$ cat src/rtl/kth_bit_pkg.sv
// Shared constants and helpers for the k-th bit locator pipeline.
// Helpers work on a fixed maximum width; callers zero-extend narrower vectors.
package kth_bit_pkg;
    localparam logic MODE_SET   = 1'b0;
    localparam logic MODE_CLEAR = 1'b1;
    localparam logic DIR_LSB    = 1'b0;
    localparam logic DIR_MSB    = 1'b1;

    localparam int MAX_W = 1024;
    localparam int CNT_W = 11;

    function automatic int l_of(input int w);
        return (w <= 1) ? 0 : $clog2(w);
    endfunction

    function automatic logic [CNT_W-1:0] popcount(input logic [MAX_W-1:0] v);
        logic [CNT_W-1:0] c;
        c = '0;
        for (int i = 0; i < MAX_W; i++) begin
            c = c + CNT_W'(v[i]);
        end
        return c;
    endfunction

    // Reverses the low w bits of v; bits at and above w come back zero.
    function automatic logic [MAX_W-1:0] bit_reverse(input logic [MAX_W-1:0] v, input int w);
        logic [MAX_W-1:0] r;
        r = '0;
        for (int i = 0; i < MAX_W; i++) begin
            if (i < w) r[i] = v[w-1-i];
        end
        return r;
    endfunction
endpackage

$ cat src/rtl/kth_descent_stage.sv
// One binary-descent level: split the window, steer k into the half holding the k-th bit,
// and register the narrowed window. Holds while en=0; flush drops the valid.
module kth_descent_stage
    import kth_bit_pkg::*;
#(
    parameter int WI    = 32,
    parameter int L     = 5,
    parameter int TAG_W = 4
) (
    input  logic              clk,
    input  logic              rst_n,
    input  logic              en,
    input  logic              flush,
    input  logic              in_vld,
    input  logic [WI-1:0]     in_win,
    input  logic [L:0]        in_k,
    input  logic [L-1:0]      in_idx,
    input  logic              in_msb,
    input  logic [TAG_W-1:0]  in_tag,
    output logic              out_vld,
    output logic [WI/2-1:0]   out_win,
    output logic [L:0]        out_k,
    output logic [L-1:0]      out_idx,
    output logic              out_msb,
    output logic [TAG_W-1:0]  out_tag
);
    localparam int HW  = WI / 2;
    localparam int BIT = $clog2(WI) - 1;

    logic [L:0]       w_lo;
    logic             w_go_hi;
    logic [HW-1:0]    w_win_n;
    logic [L:0]       w_k_n;
    logic [L-1:0]     w_idx_n;
    logic [MAX_W-1:0] w_ext;
    logic [CNT_W-1:0] w_cnt;

    logic             r_vld;
    logic [HW-1:0]    r_win;
    logic [L:0]       r_k;
    logic [L-1:0]     r_idx;
    logic             r_msb;
    logic [TAG_W-1:0] r_tag;

    always_comb begin
        w_ext          = '0;
        w_ext[HW-1:0]  = in_win[HW-1:0];
        w_cnt          = popcount(w_ext);
        w_lo           = w_cnt[L:0];
        // k > lo means the target lies above the lower half; k - lo cannot underflow here
        w_go_hi        = (in_k > w_lo);
        w_k_n          = w_go_hi ? (in_k - w_lo) : in_k;
        w_win_n        = w_go_hi ? in_win[WI-1:HW] : in_win[HW-1:0];
        w_idx_n        = in_idx;
        w_idx_n[BIT]   = w_go_hi;
    end

    always_ff @(posedge clk or negedge rst_n) begin
        if (!rst_n) begin
            r_vld <= 1'b0;
            r_win <= '0;
            r_k   <= '0;
            r_idx <= '0;
            r_msb <= 1'b0;
            r_tag <= '0;
        end else begin
            if (flush)   r_vld <= 1'b0;
            else if (en) r_vld <= in_vld;
            if (en) begin
                r_win <= w_win_n;
                r_k   <= w_k_n;
                r_idx <= w_idx_n;
                r_msb <= in_msb;
                r_tag <= in_tag;
            end
        end
    end

    assign out_vld = r_vld;
    assign out_win = r_win;
    assign out_k   = r_k;
    assign out_idx = r_idx;
    assign out_msb = r_msb;
    assign out_tag = r_tag;
endmodule

$ cat src/rtl/kth_bit_finder_pipe.sv
// Pipelined k-th set/clear bit locator, LSB- or MSB-relative, one descent level per stage.
// Latency L=$clog2(W) cycles; a stalled output freezes the whole pipe, flush drops all ops.
module kth_bit_finder_pipe
    import kth_bit_pkg::*;
#(
    parameter int W     = 32,
    parameter int TAG_W = 4,
    localparam int L    = l_of(W)
) (
    input  logic             clk,
    input  logic             rst_n,
    input  logic             flush,
    input  logic             in_valid,
    output logic             in_ready,
    input  logic [W-1:0]     in_data,
    input  logic [L:0]       in_k,
    input  logic             in_mode_clear,
    input  logic             in_mode_msb,
    input  logic [TAG_W-1:0] in_tag,
    output logic             out_valid,
    input  logic             out_ready,
    output logic [L-1:0]     out_index,
    output logic             out_found,
    output logic [TAG_W-1:0] out_tag
);
    logic             w_en;
    logic [W-1:0]     w_sel;
    logic [W-1:0]     w_pre;
    logic [MAX_W-1:0] w_rev;
    logic             w_last_bit;
    logic             w_found;

    logic             w_vld [0:L];
    logic [L:0]       w_k   [0:L];
    logic [L-1:0]     w_idx [0:L];
    logic             w_msb [0:L];
    logic [TAG_W-1:0] w_tag [0:L];

    assign w_en     = !out_valid || out_ready;
    assign in_ready = w_en && !flush;

    // Clear-mode and MSB-mode are folded into the data so every stage searches set bits from LSB.
    always_comb begin
        w_sel          = (in_mode_clear == MODE_CLEAR) ? ~in_data : in_data;
        w_rev          = '0;
        w_rev[W-1:0]   = w_sel;
        w_rev          = bit_reverse(w_rev, W);
        w_pre          = (in_mode_msb == DIR_MSB) ? w_rev[W-1:0] : w_sel;
    end

    assign w_vld[0] = in_valid && in_ready;
    assign w_k[0]   = in_k;
    assign w_idx[0] = '0;
    assign w_msb[0] = in_mode_msb;
    assign w_tag[0] = in_tag;

    for (genvar i = 0; i < L; i++) begin : g_st
        localparam int WI = W >> i;
        logic [WI-1:0]   w_win_i;
        logic [WI/2-1:0] w_win_o;

        if (i == 0) begin : g_first
            assign w_win_i = w_pre;
        end else begin : g_next
            assign w_win_i = g_st[i-1].w_win_o;
        end

        kth_descent_stage #(.WI(WI), .L(L), .TAG_W(TAG_W)) u_stage (
            .clk     (clk),
            .rst_n   (rst_n),
            .en      (w_en),
            .flush   (flush),
            .in_vld  (w_vld[i]),
            .in_win  (w_win_i),
            .in_k    (w_k[i]),
            .in_idx  (w_idx[i]),
            .in_msb  (w_msb[i]),
            .in_tag  (w_tag[i]),
            .out_vld (w_vld[i+1]),
            .out_win (w_win_o),
            .out_k   (w_k[i+1]),
            .out_idx (w_idx[i+1]),
            .out_msb (w_msb[i+1]),
            .out_tag (w_tag[i+1])
        );

        if (i == L - 1) begin : g_last
            assign w_last_bit = w_win_o[0];
        end
    end

    // Residual k of exactly 1 on a set bit covers both k=0 and k beyond the bit count.
    assign w_found   = (w_k[L] == (L+1)'(1)) && w_last_bit;
    assign out_valid = w_vld[L];
    assign out_found = w_found;
    assign out_tag   = w_tag[L];
    assign out_index = !w_found ? '0 :
                       (w_msb[L] == DIR_MSB) ? (L'(W-1) - w_idx[L]) : w_idx[L];
endmodule
$ cat config.mk
export PLATFORM = asap7
export DESIGN_NAME = kth_bit_finder_pipe
export DESIGN_NICKNAME = d
export VERILOG_FILES = /design/src/rtl/kth_bit_pkg.sv /design/src/rtl/kth_descent_stage.sv /design/src/rtl/kth_bit_finder_pipe.sv
export SDC_FILE = /design/constraint.sdc
export NUM_CORES = 1
export LEC_CHECK = 0
export ABC_CLOCK_PERIOD_IN_PS = 2200
export BUFFER_PORTS_ARGS = -buffer_cell BUFx4_ASAP7_75t_R
export CORE_MARGIN = 1.5
export CORE_UTILIZATION = 66
export CORNER = TC
export CTS_CLUSTER_SIZE = 40
export DETAILED_ROUTE_END_ITERATION = 8
export GPL_ROUTABILITY_DRIVEN = 0
export GPL_TIMING_DRIVEN = 0
export PLACE_DENSITY = 0.88
export SLEW_MARGIN = 30
export SYNTH_ARGS = -nofsm -noshare
export SYNTH_HDL_FRONTEND = slang
export SYNTH_SLANG_ARGS = --single-unit
$ cat constraint.sdc
# times in ps, capacitances in fF
create_clock -name clk -period 2200 [get_ports clk]
set_input_delay 660 -clock clk [delete_from_list [all_inputs] [get_ports clk]]
set_output_delay 660 -clock clk [all_outputs]
set_load 10 [all_outputs]
# Word-level counts from Yosys, hierarchy flattened
# Index checks and enable logic that the tools add are counted.
# W data, S select, Z words.
[op_classes]
n_mux = 24
reduce_logical = 7
n_addsub = 32
n_lt_le_gt_ge = 5
bitwise_logic = 1
eq_ne = 1
[op_table]
columns = ["cell", "count"]
rows = [
  ["$add A6 B1 Y6", 22],
  ["$mux W32", 2],
  ["$not A32 Y32", 1],
  ["$mux W6", 5],
  ["$gt A6 B6 Y1", 4],
  ["$sub A6 B6 Y6", 4],
  ["$mux W16", 1],
  ["$mux W1", 11],
  ["$mux W5", 2],
  ["$add A1 B1 Y2", 4],
  ["$mux W8", 1],
  ["$eq A6 B1 Y1 const B", 1],
  ["$gt A6 B1 Y1", 1],
  ["$sub A6 B1 Y6", 1],
  ["$sub A5 B5 Y5 const A", 1],
  ["$mux W4", 1],
  ["$logic_and A1 B1 Y1", 3],
  ["$logic_not A1 Y1", 2],
  ["$mux W2", 1],
  ["$reduce_bool A2 Y1", 1],
  ["$logic_or A1 B1 Y1", 1],
]
[word_totals]
output_inout_bits = 12
register_bits = 106
elab_cells = 100
in_bits = 49

# Depth between registers and ports, before layout
# Gate-level depths: netlist of the first run.
[depth]
ltp_word = 20
ltp_mapped = 27
depth_no_buf = 23

# Modules after synthesis
# Synthesis of the first run repeated with hierarchy kept, for this count alone.
[hier_totals]
cells_unflattened = 943
hier_area_um2 = 121.101
[by_module_without_submodules]
columns = ["module", "seq_area_each_um2", "instances", "cells_per_inst", "area_each_um2"]
rows = [
  ["kth_descent_stage (g_st[0].u_stage)", 12.510, 1, 271, 34.642],
  ["kth_descent_stage (g_st[1].u_stage)", 9.477, 1, 176, 23.051],
  ["kth_descent_stage (g_st[2].u_stage)", 7.961, 1, 158, 20.806],
  ["kth_descent_stage (g_st[3].u_stage)", 7.203, 1, 114, 15.265],
  ["kth_bit_finder_pipe", 0.000, 1, 127, 13.880],
  ["kth_descent_stage (g_st[4].u_stage)", 6.823, 1, 97, 13.457],
]

# Worst setup path after synthesis of the first run
# No wires, ideal clock.
[synth_timing]
path_kind = "input to register"
from = "input in_mode_msb"
to = "register g_st[0].u_stage.r_win[10]"
setup_ps = 25.8
t_required_ps = 2174.2
stages = 27
path_buffers = 4
setup_slack_ps = 641.7
arrival_ps = 1532.5
cell_sequence = "BUFx6f -> BUFx4f -> BUFx2 -> AND2x2 -> AO21x1 -> XNOR2x2 -> FAx1 -> INVx1 -> FAx1 -> INVx1 -> FAx1 -> INVx1 -> FAx1 -> FAx1 -> INVx1 -> FAx1 -> XNOR2x2 -> XNOR2x2 -> XNOR2x2 -> FAx1 -> INVx1 -> OR3x1 -> AOI221x1 -> BUFx2 -> OAI21x1 -> OA211x2 -> AOI21x1"
[synth_between]
elab_chain_cells = 18
[synth_lines]
columns = ["item", "line", "source"]
rows = [
  ["start, declared", "kth_bit_finder_pipe.sv:18", "input logic in_mode_msb,"],
  ["$mux W32 *", "kth_bit_finder_pipe.sv:48", "w_pre = (in_mode_msb == DIR_MSB) ? w_rev[W-1:0] : w_sel;"],
  ["$add A1 B1 Y2", "kth_bit_pkg.sv:20", "c = c + CNT_W'(v[i]);"],
  ["$add A6 B1 Y6 (14 in a row)", "kth_bit_pkg.sv:20", ""],
  ["$gt A6 B6 Y1", "kth_descent_stage.sv:51", "w_go_hi = (in_k > w_lo);"],
  ["$mux W16 *", "kth_descent_stage.sv:53", "w_win_n = w_go_hi ? in_win[WI-1:HW] : in_win[HW-1:0];"],
  ["end signal, assigned", "kth_descent_stage.sv:70", "r_win <= w_win_n;"],
  ["end, declared", "kth_descent_stage.sv:39", "logic [HW-1:0] r_win;"],
]
# Mark *: on every way between the ends. The rest lies on a longest branch, timed or not.
# A chain may end at the register's enable or synchronous reset.

# Worst setup path after layout of the first run
[layout_timing]
from = "input in_mode_msb"
to = "register g_st[0].u_stage.r_win[6]"
# Same word-level chain as after synthesis.

==> results of run 1 <==
-- critical path, stage by stage --
cell and delay (ps):
BUFx6f 17, BUFx4f 25, BUFx2 32, AND2x2 26, AO21x1 22, XNOR2x2 35, FAx1 78, INVx1 21
FAx1 70, INVx1 21, FAx1 44, INVx1 19, FAx1 80, FAx1 37, INVx1 24, FAx1 34
XNOR2x2 45, XNOR2x2 29, XNOR2x2 42, FAx1 31, INVx1 19, OR3x1 35, AOI221x1 44, BUFx2 54
OAI21x1 16, OA211x2 39, AOI21x1 13
-- cells in the mapped netlist, types with 9 or more instances --
cell type    instances
AND2x2              87
AND3x1              14
AND4x1               9
AO21x1              76
AOI211x1             9
AOI21x1             43
BUFx2               40
DFFASRHQNx1        106
FAx1                22
INVx1               69
NAND2x1             43
NOR2x1              28
OA211x2             36
OA21x2              11
OAI21x1             22
OR3x1               12
XNOR2x2             54
XOR2x2              14
-- worst max path at each step --
stage,from,end,cells after the start
finish,in_mode_msb,g_st[0].u_stage.out_win[6],27
floorplan,in_mode_msb,g_st[0].u_stage.out_win[10],27
global route,in_mode_msb,g_st[0].u_stage.out_win[8],25
global placement,in_mode_msb,g_st[0].u_stage.out_win[7],27
CTS,in_mode_msb,g_st[0].u_stage.out_win[14],27
detailed placement,in_mode_msb,g_st[0].u_stage.out_win[14],27
-- kinds of logic (layout without fill, tap and decap cells) --
logic type | count (synthesis) | in the layout | synth area share
AO/OA/AOI/OAI | 215 | 215 | 0.2273
other | 1 | 106 | 0.0004023
flip-flops | 106 | 106 | 0.3696
AND/OR/NAND/NOR | 216 | 216 | 0.1830
buffers and inverters | 119 | 194 | 0.06799
adder cells (fa/ha/maj) | 29 | 29 | 0.04975
XOR/XNOR | 69 | 69 | 0.1019
-- metrics by stage --
step	area, um2	power [W]	util	hold WS [ps]	setup WS [ps]
2_1_floorplan	113.3	0.0004621	-	53.94	641.7
3_3_place_gp	121.9	0.0004859	0.7504	55.96	568.9
3_5_place_dp	122.6	0.0004947	0.7551	56.35	552.0
4_1_cts	124.8	0.0005254	0.7684	50.53	630.0
5_1_grt	124.8	0.0005460	0.7684	50.60	590.5
6_report	124.8	0.0005257	0.7684	49.50	628.7
-- flip-flops by register name, summed over array words and instances (netlist names) --
signal                count
g_st.u_stage.out_tag     20
g_st.u_stage.out_k       30
g_st.u_stage.out_msb      5
g_st.u_stage.out_win     31
g_st.u_stage.out_vld      5
g_st.u_stage.out_idx     15
-- layout make-up --
class / count / area [um2] / area share
well taps: 94 / 2.741 / 0.02197
plain buffers: 48 / 4.228 / 0.03388
clock buffers: 9 / 0.9185 / 0.007361
tie cells: 106 / 4.636 / 0.03715
clock inverters: 7 / 1.239 / 0.009931
multi-input cells: 529 / 61.10 / 0.4897
inverters: 71 / 3.164 / 0.02535
flip-flops and latches: 106 / 40.18 / 0.3220
repair buffers: 59 / 6.576 / 0.05269
-- report_power, final --
group	internal, W	switching, W
Sequential	0.0000891	0.0000218
Combinational	0.000214	0.000169
Clock	0.00000986	0.0000220
-- placed cells by master (no fill, tap or decap), types with 3 or more instances in the layout --
cell	count
AND2x2	87
AND2x4	4
AND3x1	14
AND4x1	9
AO211x2	4
AO21x1	76
AO221x1	4
AOI211x1	9
AOI21x1	43
BUFx2	40
BUFx4	66
BUFx6f	4
DFFASRHQNx1	106
FAx1	22
INVx1	69
MAJx2	7
NAND2x1	43
NOR2x1	28
NOR3x1	4
OA211x2	36
OA21x2	11
OA31x2	7
OAI21x1	22
OR2x2	6
OR3x1	12
OR4x1	3
TIEHIx1	106
XNOR2x2	54
XOR2x2	14
-- routing by layer --
| layer | up-vias | global-route usage | wire (um) |
|---|---|---|---|
| M7 | - | 0 | 0 |
| M6 | 0 | 0 | 0 |
| M5 | 0 | 0.02233 | 51 |
| M4 | 60 | 0.02614 | 226 |
| M3 | 493 | 0.2286 | 1099 |
| M2 | 3991 | 0.2194 | 657 |
| M1 | 2702 | - | - |
==> impl_metrics.ini, run 1 <==
[worst_hold_path]
hp-start = g_st[3].u_stage.out_idx[2]
worst_hold_path_type = flip-flop to flip-flop
hold_path_end = g_st[4].u_stage.out_idx[2]
hold_depth = 1

[routing]
via_count = 7246
drcViolationCount = 0
drt_pass1_iterations = 4
via_per_inst = 7.042
ant_nets = 0
drt_iter0_markers = 139
routedWlPerCell_um = 1.977
postRouteWirelength_um = 2034

[layout]
syn2layout_area_growth_pct = 14.78
drive_gt1_frac = 0.3850
final_cells = 1029
final_nets = 1001
n_fill_cell = 752
diodes = 0

[yosys]
synth.top_cells.by_area = DFFASRHQNx1 37%, XNOR2x2 8.0%, AND2x2 7.0%
ys_seq_area_frac = 0.3696
ys.flop_type = DFFASRHQNx1
yosysWarnings = 1
synthDistinctLibCells = 42
netlist_area_um2 = 108.7
synth_cells = 755
synth_top_area_frac = 0.3696
syn_area_per_cell_um2 = 0.1440
synthArstFlopShare = 1.000
yosysTopAreaCell = DFFASRHQNx1
ys_ff_latch = 106

[clock_tree]
cts_resized = 0
numCtsBuffers = 9
cts_num_sinks = 106
cts_tree = built
holdBufCountCts = 0
htree_levels = 3
cts-root-buf = BUFx4
clock_tree.buffer_depth = 2
clk_pin_slew_ps = 36
clkLatencyLatePin_ps = 71
postCtsSetupRepairBufs = 0

[floorplanning]
die_area_um2 = 250.7
die_x_um = 15.83
fp.dieH_um = 15.83
fp.coreArea_um2 = 162.4
start_util = 0.6694
rows = 47
ioPinCount = 61

[setup_path]
ff2ff_path_depth = 17
crit_path_start_kind = input pin
r2r_start = g_st[0].u_stage.out_win[1]
cp.required_ps = 2249
rrSetupSlack_ps = 1497
critPathMaxFanout = 10
crit_path_end_kind = flip-flop
r2r-end = g_st[1].u_stage.out_win[5]
crit_arrival_ps = 1620
worstSetupPathType = input pin to flip-flop

[flow_run]
cap_violations = 0

[timing]
skew_ps = 6.551
fmax_mhz = 636.4
period_share = 0.7142
max_slew_margin = 0.6166
tightest_slew_ps = 122.7
rsz0062_at_grt = no
hold_viol = 0
fin_tns_setup_ps = 0
finalSetupViolCount = 0
period_needed_ps = 1571
drv_slew = 0

[grt]
grt_util_all_layers = 0.1027
overflow = 0
grt_pass1_wl_um = 3363
grt_pass1_vias = 7035
grt_max_degree = 44

[placed_design]
dpl.cell_count = 1013
io_buffers = 57
dpl.hpwl_um = 1663

[pwr]
powerDensity_nw_per_um2 = 4213
p_leak_nw = 86.66
vdd.ir_drop.worst_mv = 2.203

[status]
status = finished, final reports clean
Power figures use the tool's default switching activity.
==> run 2, diff against run 1 <==
--- a/config.mk
+++ b/config.mk
@@ -5,16 +5,16 @@
 export SDC_FILE = /design/constraint.sdc
 export NUM_CORES = 1
 export LEC_CHECK = 0
-export ABC_CLOCK_PERIOD_IN_PS = 2200
+export ABC_CLOCK_PERIOD_IN_PS = 1576
 export BUFFER_PORTS_ARGS = -buffer_cell BUFx4_ASAP7_75t_R
 export CORE_MARGIN = 1.5
-export CORE_UTILIZATION = 66
+export CORE_UTILIZATION = 61
 export CORNER = TC
 export CTS_CLUSTER_SIZE = 40
 export DETAILED_ROUTE_END_ITERATION = 8
 export GPL_ROUTABILITY_DRIVEN = 0
 export GPL_TIMING_DRIVEN = 0
-export PLACE_DENSITY = 0.88
+export PLACE_DENSITY = 0.82
 export SLEW_MARGIN = 30
 export SYNTH_ARGS = -nofsm -noshare
 export SYNTH_HDL_FRONTEND = slang
==> constraint.sdc (replaced) <==
# times in ps, capacitances in fF
create_clock -name clk -period 1576 [get_ports clk]
set_input_delay 472.8 -clock clk [delete_from_list [all_inputs] [get_ports clk]]
set_output_delay 472.8 -clock clk [all_outputs]
set_load 10 [all_outputs]
==> run 2 against run 1 <==
  * Clock skew is 0.79 ps lower
  * Worst hold slack improved by 2.1 ps
  * First-iteration DRC count rose by 22%
  * Cell area up 0.36%
  * Total power rose by 39%
  * Worst setup slack got worse by 450 ps
  * Sequential power rose by 40%
  * Clock-buffer cell count grew 1
  * Critical path depth did not move
  * Critical path type unchanged
  * Critical endpoint is now g_st[0].u_stage.out_win[9]
  * Largest power group unchanged
==> impl_metrics.ini, run 2 (synthesized netlist as in run 1, its figures left out) <==
[routing]
wl_m4_um = 168
drt_iter0_markers = 170
ant_nets = 0
drt-m2-wl_um = 722
routedWlPerCell_um = 1.884
via_per_inst = 6.813
m3_length_um = 1014
drt_pass1_iterations = 4
postRouteWirelength_um = 1946
via_count = 7038
drcViolationCount = 0

[clock_tree]
cts-root-buf = BUFx4
htree_levels = 3
numCtsBuffers = 9
cts_tree = built
holdBufCountCts = 0
cts_resized = 0
clk_pin_slew_ps = 35
clock_tree.buffer_depth = 2
cts_num_sinks = 106
clkLatencyLatePin_ps = 69
postCtsSetupRepairBufs = 0

[placed_design]
io_buffers = 57
dpl.hpwl_um = 1568
place_area_um2 = 122.7

[floorplanning]
fp.coreArea_um2 = 176.5
die_x_um = 16.35
rows = 49
start_util = 0.6161
die_area_um2 = 267.3
fp.dieH_um = 16.35
ioPinCount = 61

[setup_path]
crit_arrival_ps = 1442
crit_path_end_kind = flip-flop
r2r-end = g_st[1].u_stage.out_k[2]
crit_cells = 27
path_buf_inv = 9
slowest_delay_ps = 93
startpoint = in_mode_msb
worstSetupPathType = input pin to flip-flop
path_delay_family = adder cells
rrSetupSlack_ps = 882
critPathMaxFanout = 10
critPathCapture = g_st[0].u_stage.out_win[9]
cp.required_ps = 1625
crit_path_start_kind = input pin
ff2ff_path_depth = 17
r2r_start = g_st[0].u_stage.out_win[1]
critical_path.most_common_cell = FAx1
worst_path_max_delay_cell = FAx1

[layout]
fin_area_um2 = 125.2
mostFrequentLayoutCells = 106 x DFFASRHQNx1, 106 x TIEHIx1, 87 x AND2x2
n_fill_cell = 920
final_nets = 1001
largest_register_ffs = 31
syn2layout_area_growth_pct = 15.19
drive_gt1_frac = 0.3850
diodes = 0

[status]
status = finished, final reports clean

[timing]
finalSetupViolCount = 0
period_share = 0.8843
skew_ps = 5.761
period_needed_ps = 1394
max_slew_margin = 0.6240
tightest_slew_ps = 120.3
rsz0062_at_grt = no
drv_slew = 0
fin_tns_setup_ps = 0
fmax_mhz = 717.5
hold_viol = 0

[pwr]
powerDensity_nw_per_um2 = 5841
p_leak_nw = 86.93
vdd.ir_drop.worst_mv = 2.559

[flow_run]
cap_violations = 0

[worst_hold_path]
worst_hold_path_type = flip-flop to flip-flop

[grt]
grt_pass1_wl_um = 3201
overflow = 0
grt_util_all_layers = 0.09142
grt_max_degree = 43
grt_pass1_vias = 6606
==> run 2: layout make-up <==
cell class              instances  area (um2)  area share
plain buffers                  48       4.228     0.03376
clock buffers                  10       1.123    0.008964
clock inverters                 6       1.371     0.01094
inverters                      71       3.164     0.02526
multi-input cells             529       61.10      0.4879
flip-flops and latches        106       40.18      0.3208
well taps                      98       2.858     0.02282
tie cells                     106       4.636     0.03702
repair buffers                 59       6.576     0.05250
==> run 2: worst min path at each step <==
stage | from | endpoint | slack, ps | cells after the start
2_1_floorplan | g_st[4].u_stage.out_k[1] | g_st[4].u_stage.out_k[1] | 54 | 1
3_3_place_gp | g_st[4].u_stage.out_k[2] | g_st[4].u_stage.out_k[2] | 56 | 1
3_5_place_dp | g_st[2].u_stage.out_tag[2] | g_st[3].u_stage.out_tag[2] | 56 | 1
4_1_cts | g_st[3].u_stage.out_idx[2] | g_st[4].u_stage.out_idx[2] | 51 | 1
5_1_grt | g_st[2].u_stage.out_idx[4] | g_st[3].u_stage.out_idx[4] | 51 | 1
6_report | g_st[1].u_stage.out_tag[1] | g_st[2].u_stage.out_tag[1] | 52 | 1
==> run 2: metrics by stage <==
| step | utilization | std cells | hold slack, ps | setup slack (ps) | power (W) |
|---|---|---|---|---|---|
| floorplan | - | 860 | 53.94 | 204.9 | 0.0006450 |
| global placement | 0.6913 | 1015 | 56.01 | 120.1 | 0.0006807 |
| detailed placement | 0.6956 | 1017 | 56.21 | 107.9 | 0.0006874 |
| CTS | 0.7097 | 1033 | 50.76 | 185.3 | 0.0007329 |
| global route | 0.7097 | 1033 | 51.38 | 138.5 | 0.0007621 |
| finish | 0.7097 | 1033 | 51.56 | 182.4 | 0.0007315 |
==> run 2: report_power, final <==
part           switching, W  internal (W)  total (W)
Sequential        0.0000302      0.000124   0.000155
Clock             0.0000304     0.0000164  0.0000467
Combinational      0.000231      0.000299   0.000530
==> run 2: layer usage <==
layer / GRT usage / vias up / part of all wire
M2: 0.2124 / 3932 / 0.37
M1: - / 2703 / -
M4: 0.02074 / 41 / 0.086
M3: 0.1932 / 362 / 0.52
M6: 0 / 0 / 0
M5: 0.01782 / 0 / 0.021
M7: 0 / - / 0
==> run 3, diff against run 2 <==
--- a/config.mk
+++ b/config.mk
@@ -7,14 +7,14 @@
 export LEC_CHECK = 0
 export ABC_CLOCK_PERIOD_IN_PS = 1576
 export BUFFER_PORTS_ARGS = -buffer_cell BUFx4_ASAP7_75t_R
+export CORE_ASPECT_RATIO = 0.5
 export CORE_MARGIN = 1.5
-export CORE_UTILIZATION = 61
+export CORE_UTILIZATION = 35
 export CORNER = TC
 export CTS_CLUSTER_SIZE = 40
 export DETAILED_ROUTE_END_ITERATION = 8
 export GPL_ROUTABILITY_DRIVEN = 0
 export GPL_TIMING_DRIVEN = 0
-export PLACE_DENSITY = 0.82
 export SLEW_MARGIN = 30
 export SYNTH_ARGS = -nofsm -noshare
 export SYNTH_HDL_FRONTEND = slang
==> run 3 against run 2 <==
  * Clock-buffer cell count up 2
  * Clock skew down 0.69 ps
  * Maximum frequency up 0.13%
  * Global-route usage down 3.1 points
  * Largest power group unchanged
==> impl_metrics.ini, run 3 (synthesized netlist as in run 1, its figures left out) <==
[clock_tree]
cts_tree = built
holdBufCountCts = 0
cts_resized = 0
htree_levels = 3
cts-root-buf = BUFx8
clock_tree.buffer_depth = 2
clkLatencyLatePin_ps = 57
postCtsSetupRepairBufs = 0
numCtsBuffers = 9
clk_pin_slew_ps = 21
cts_num_sinks = 106

[setup_path]
crit_arrival_ps = 1427
path_buf_inv = 9
cp.required_ps = 1612
critical_path.most_common_cell = FAx1
path_delay_family = adder cells
critPathMaxFanout = 10
worstSetupPathType = input pin to flip-flop
crit_path_start_kind = input pin
rrSetupSlack_ps = 876
worst_path_max_delay_cell = FAx1
crit_path_end_kind = flip-flop
slowest_delay_ps = 90

[routing]
drcViolationCount = 0
postRouteWirelength_um = 2122
via_count = 7026
routedWlPerCell_um = 2.068
drt_iter0_markers = 158
via_per_inst = 6.848
ant_nets = 0
drt_pass1_iterations = 3

[layout]
mostFrequentLayoutCells = 106 x DFFASRHQNx1, 106 x TIEHIx1, 87 x AND2x2
final_nets = 1002
multi_input_area_um2 = 61.10
syn2layout_area_growth_pct = 15.30
diodes = 0
drive_gt1_frac = 0.3857
largest_register_ffs = 31
ff_latch_area_um2 = 40.18
n_fill_cell = 1480

[worst_hold_path]
worst_hold_path_type = flip-flop to flip-flop

[floorplanning]
fp.dieH_um = 15.46
fp.coreArea_um2 = 302.5
die_area_um2 = 431.8
rows = 45
die_x_um = 27.93
ioPinCount = 61
start_util = 0.3595

[timing]
fmax_mhz = 718.5
rsz0062_at_grt = no
finalSetupViolCount = 0
drv_slew = 0
period_share = 0.8831
hold_ws_ps = 53.06
tightest_slew_ps = 134.1
period_needed_ps = 1392
skew_ps = 5.074
fin_tns_setup_ps = 0
hold_viol = 0
max_slew_margin = 0.5811

[pwr]
clockPowerShare = 0.078
p_int_w = 0.0004530
powerDensity_nw_per_um2 = 5962
switching_share = 0.3938
seqPwrFrac = 0.208
p_switching_w = 0.0002943
p_comb_frac = 0.714
p_leak_nw = 88.46
vdd.ir_drop.worst_mv = 2.468

[grt]
overflow = 0
grt_max_degree = 31
grt_util_all_layers = 0.06045
grt_pass1_vias = 6619
grt_pass1_wl_um = 3407

[placed_design]
io_buffers = 57
dpl.hpwl_um = 1729

[flow_run]
cap_violations = 0

[status]
status = finished, final reports clean
==> run 3: final cells by class <==
cell class / count / share of cell area
Clock buffer: 12 / 0.01721
Inverter: 71 / 0.02524
Clock inverter: 4 / 0.003838
Timing Repair Buffer: 60 / 0.05408
Multi-Input combinational cell: 529 / 0.4874
Tie cell: 106 / 0.03699
Tap cell: 90 / 0.02094
Buffer: 48 / 0.03373
Sequential cell: 106 / 0.3205
==> run 3: path summary, 6_finish.rpt <==
check,startpoint,cells past startpoint,to
worst max-delay path,in_mode_msb,25,g_st[0].u_stage.out_win[15]
worst min-delay path,g_st[1].u_stage.out_msb,1,g_st[2].u_stage.out_msb
worst max register to register,g_st[0].u_stage.out_win[1],17,g_st[1].u_stage.out_k[2]
worst min register to register,g_st[1].u_stage.out_msb,1,g_st[2].u_stage.out_msb
max in group asynchronous,rst_n,3,g_st[3].u_stage.out_k[2]
min in group asynchronous,rst_n,1,g_st[0].u_stage.out_win[0]
==> run 3: stage by stage <==
stage / std cells / power, W / util / area, um2 / setup WS [ps]
global placement: 1007 / 0.0006849 / 0.4026 / 121.8 / 105.9
floorplan: 860 / 0.0006450 / - / 113.3 / 204.9
global route: 1026 / 0.0007789 / 0.4145 / 125.4 / 127.4
CTS: 1026 / 0.0007498 / 0.4145 / 125.4 / 172.0
finish: 1026 / 0.0007474 / 0.4145 / 125.4 / 184.2
detailed placement: 1010 / 0.0006928 / 0.4057 / 122.7 / 106.0
==> run 3: power groups by stage <==
stage | clock [W] | sequential [W] | combinational, W
finish | 0.0000582 | 0.000155 | 0.000534
CTS | 0.0000586 | 0.000156 | 0.000536
floorplan | 0 | 0.000153 | 0.000492
global placement | 0 | 0.000157 | 0.000528
global route | 0.0000609 | 0.000158 | 0.000560
detailed placement | 0 | 0.000158 | 0.000535
==> run 3: per-layer routing <==
| layer | part of all wire | wire length, um | up-vias | global-route usage |
|---|---|---|---|---|
| M7 | 0 | 0 | - | 0 |
| M6 | 0 | 0 | 0 | 0 |
| M5 | 0.020 | 43 | 0 | 0.01186 |
| M4 | 0.057 | 120 | 41 | 0.01447 |
| M3 | 0.49 | 1043 | 263 | 0.1230 |
| M2 | 0.43 | 914 | 4016 | 0.1435 |
| M1 | - | - | 2706 | - |
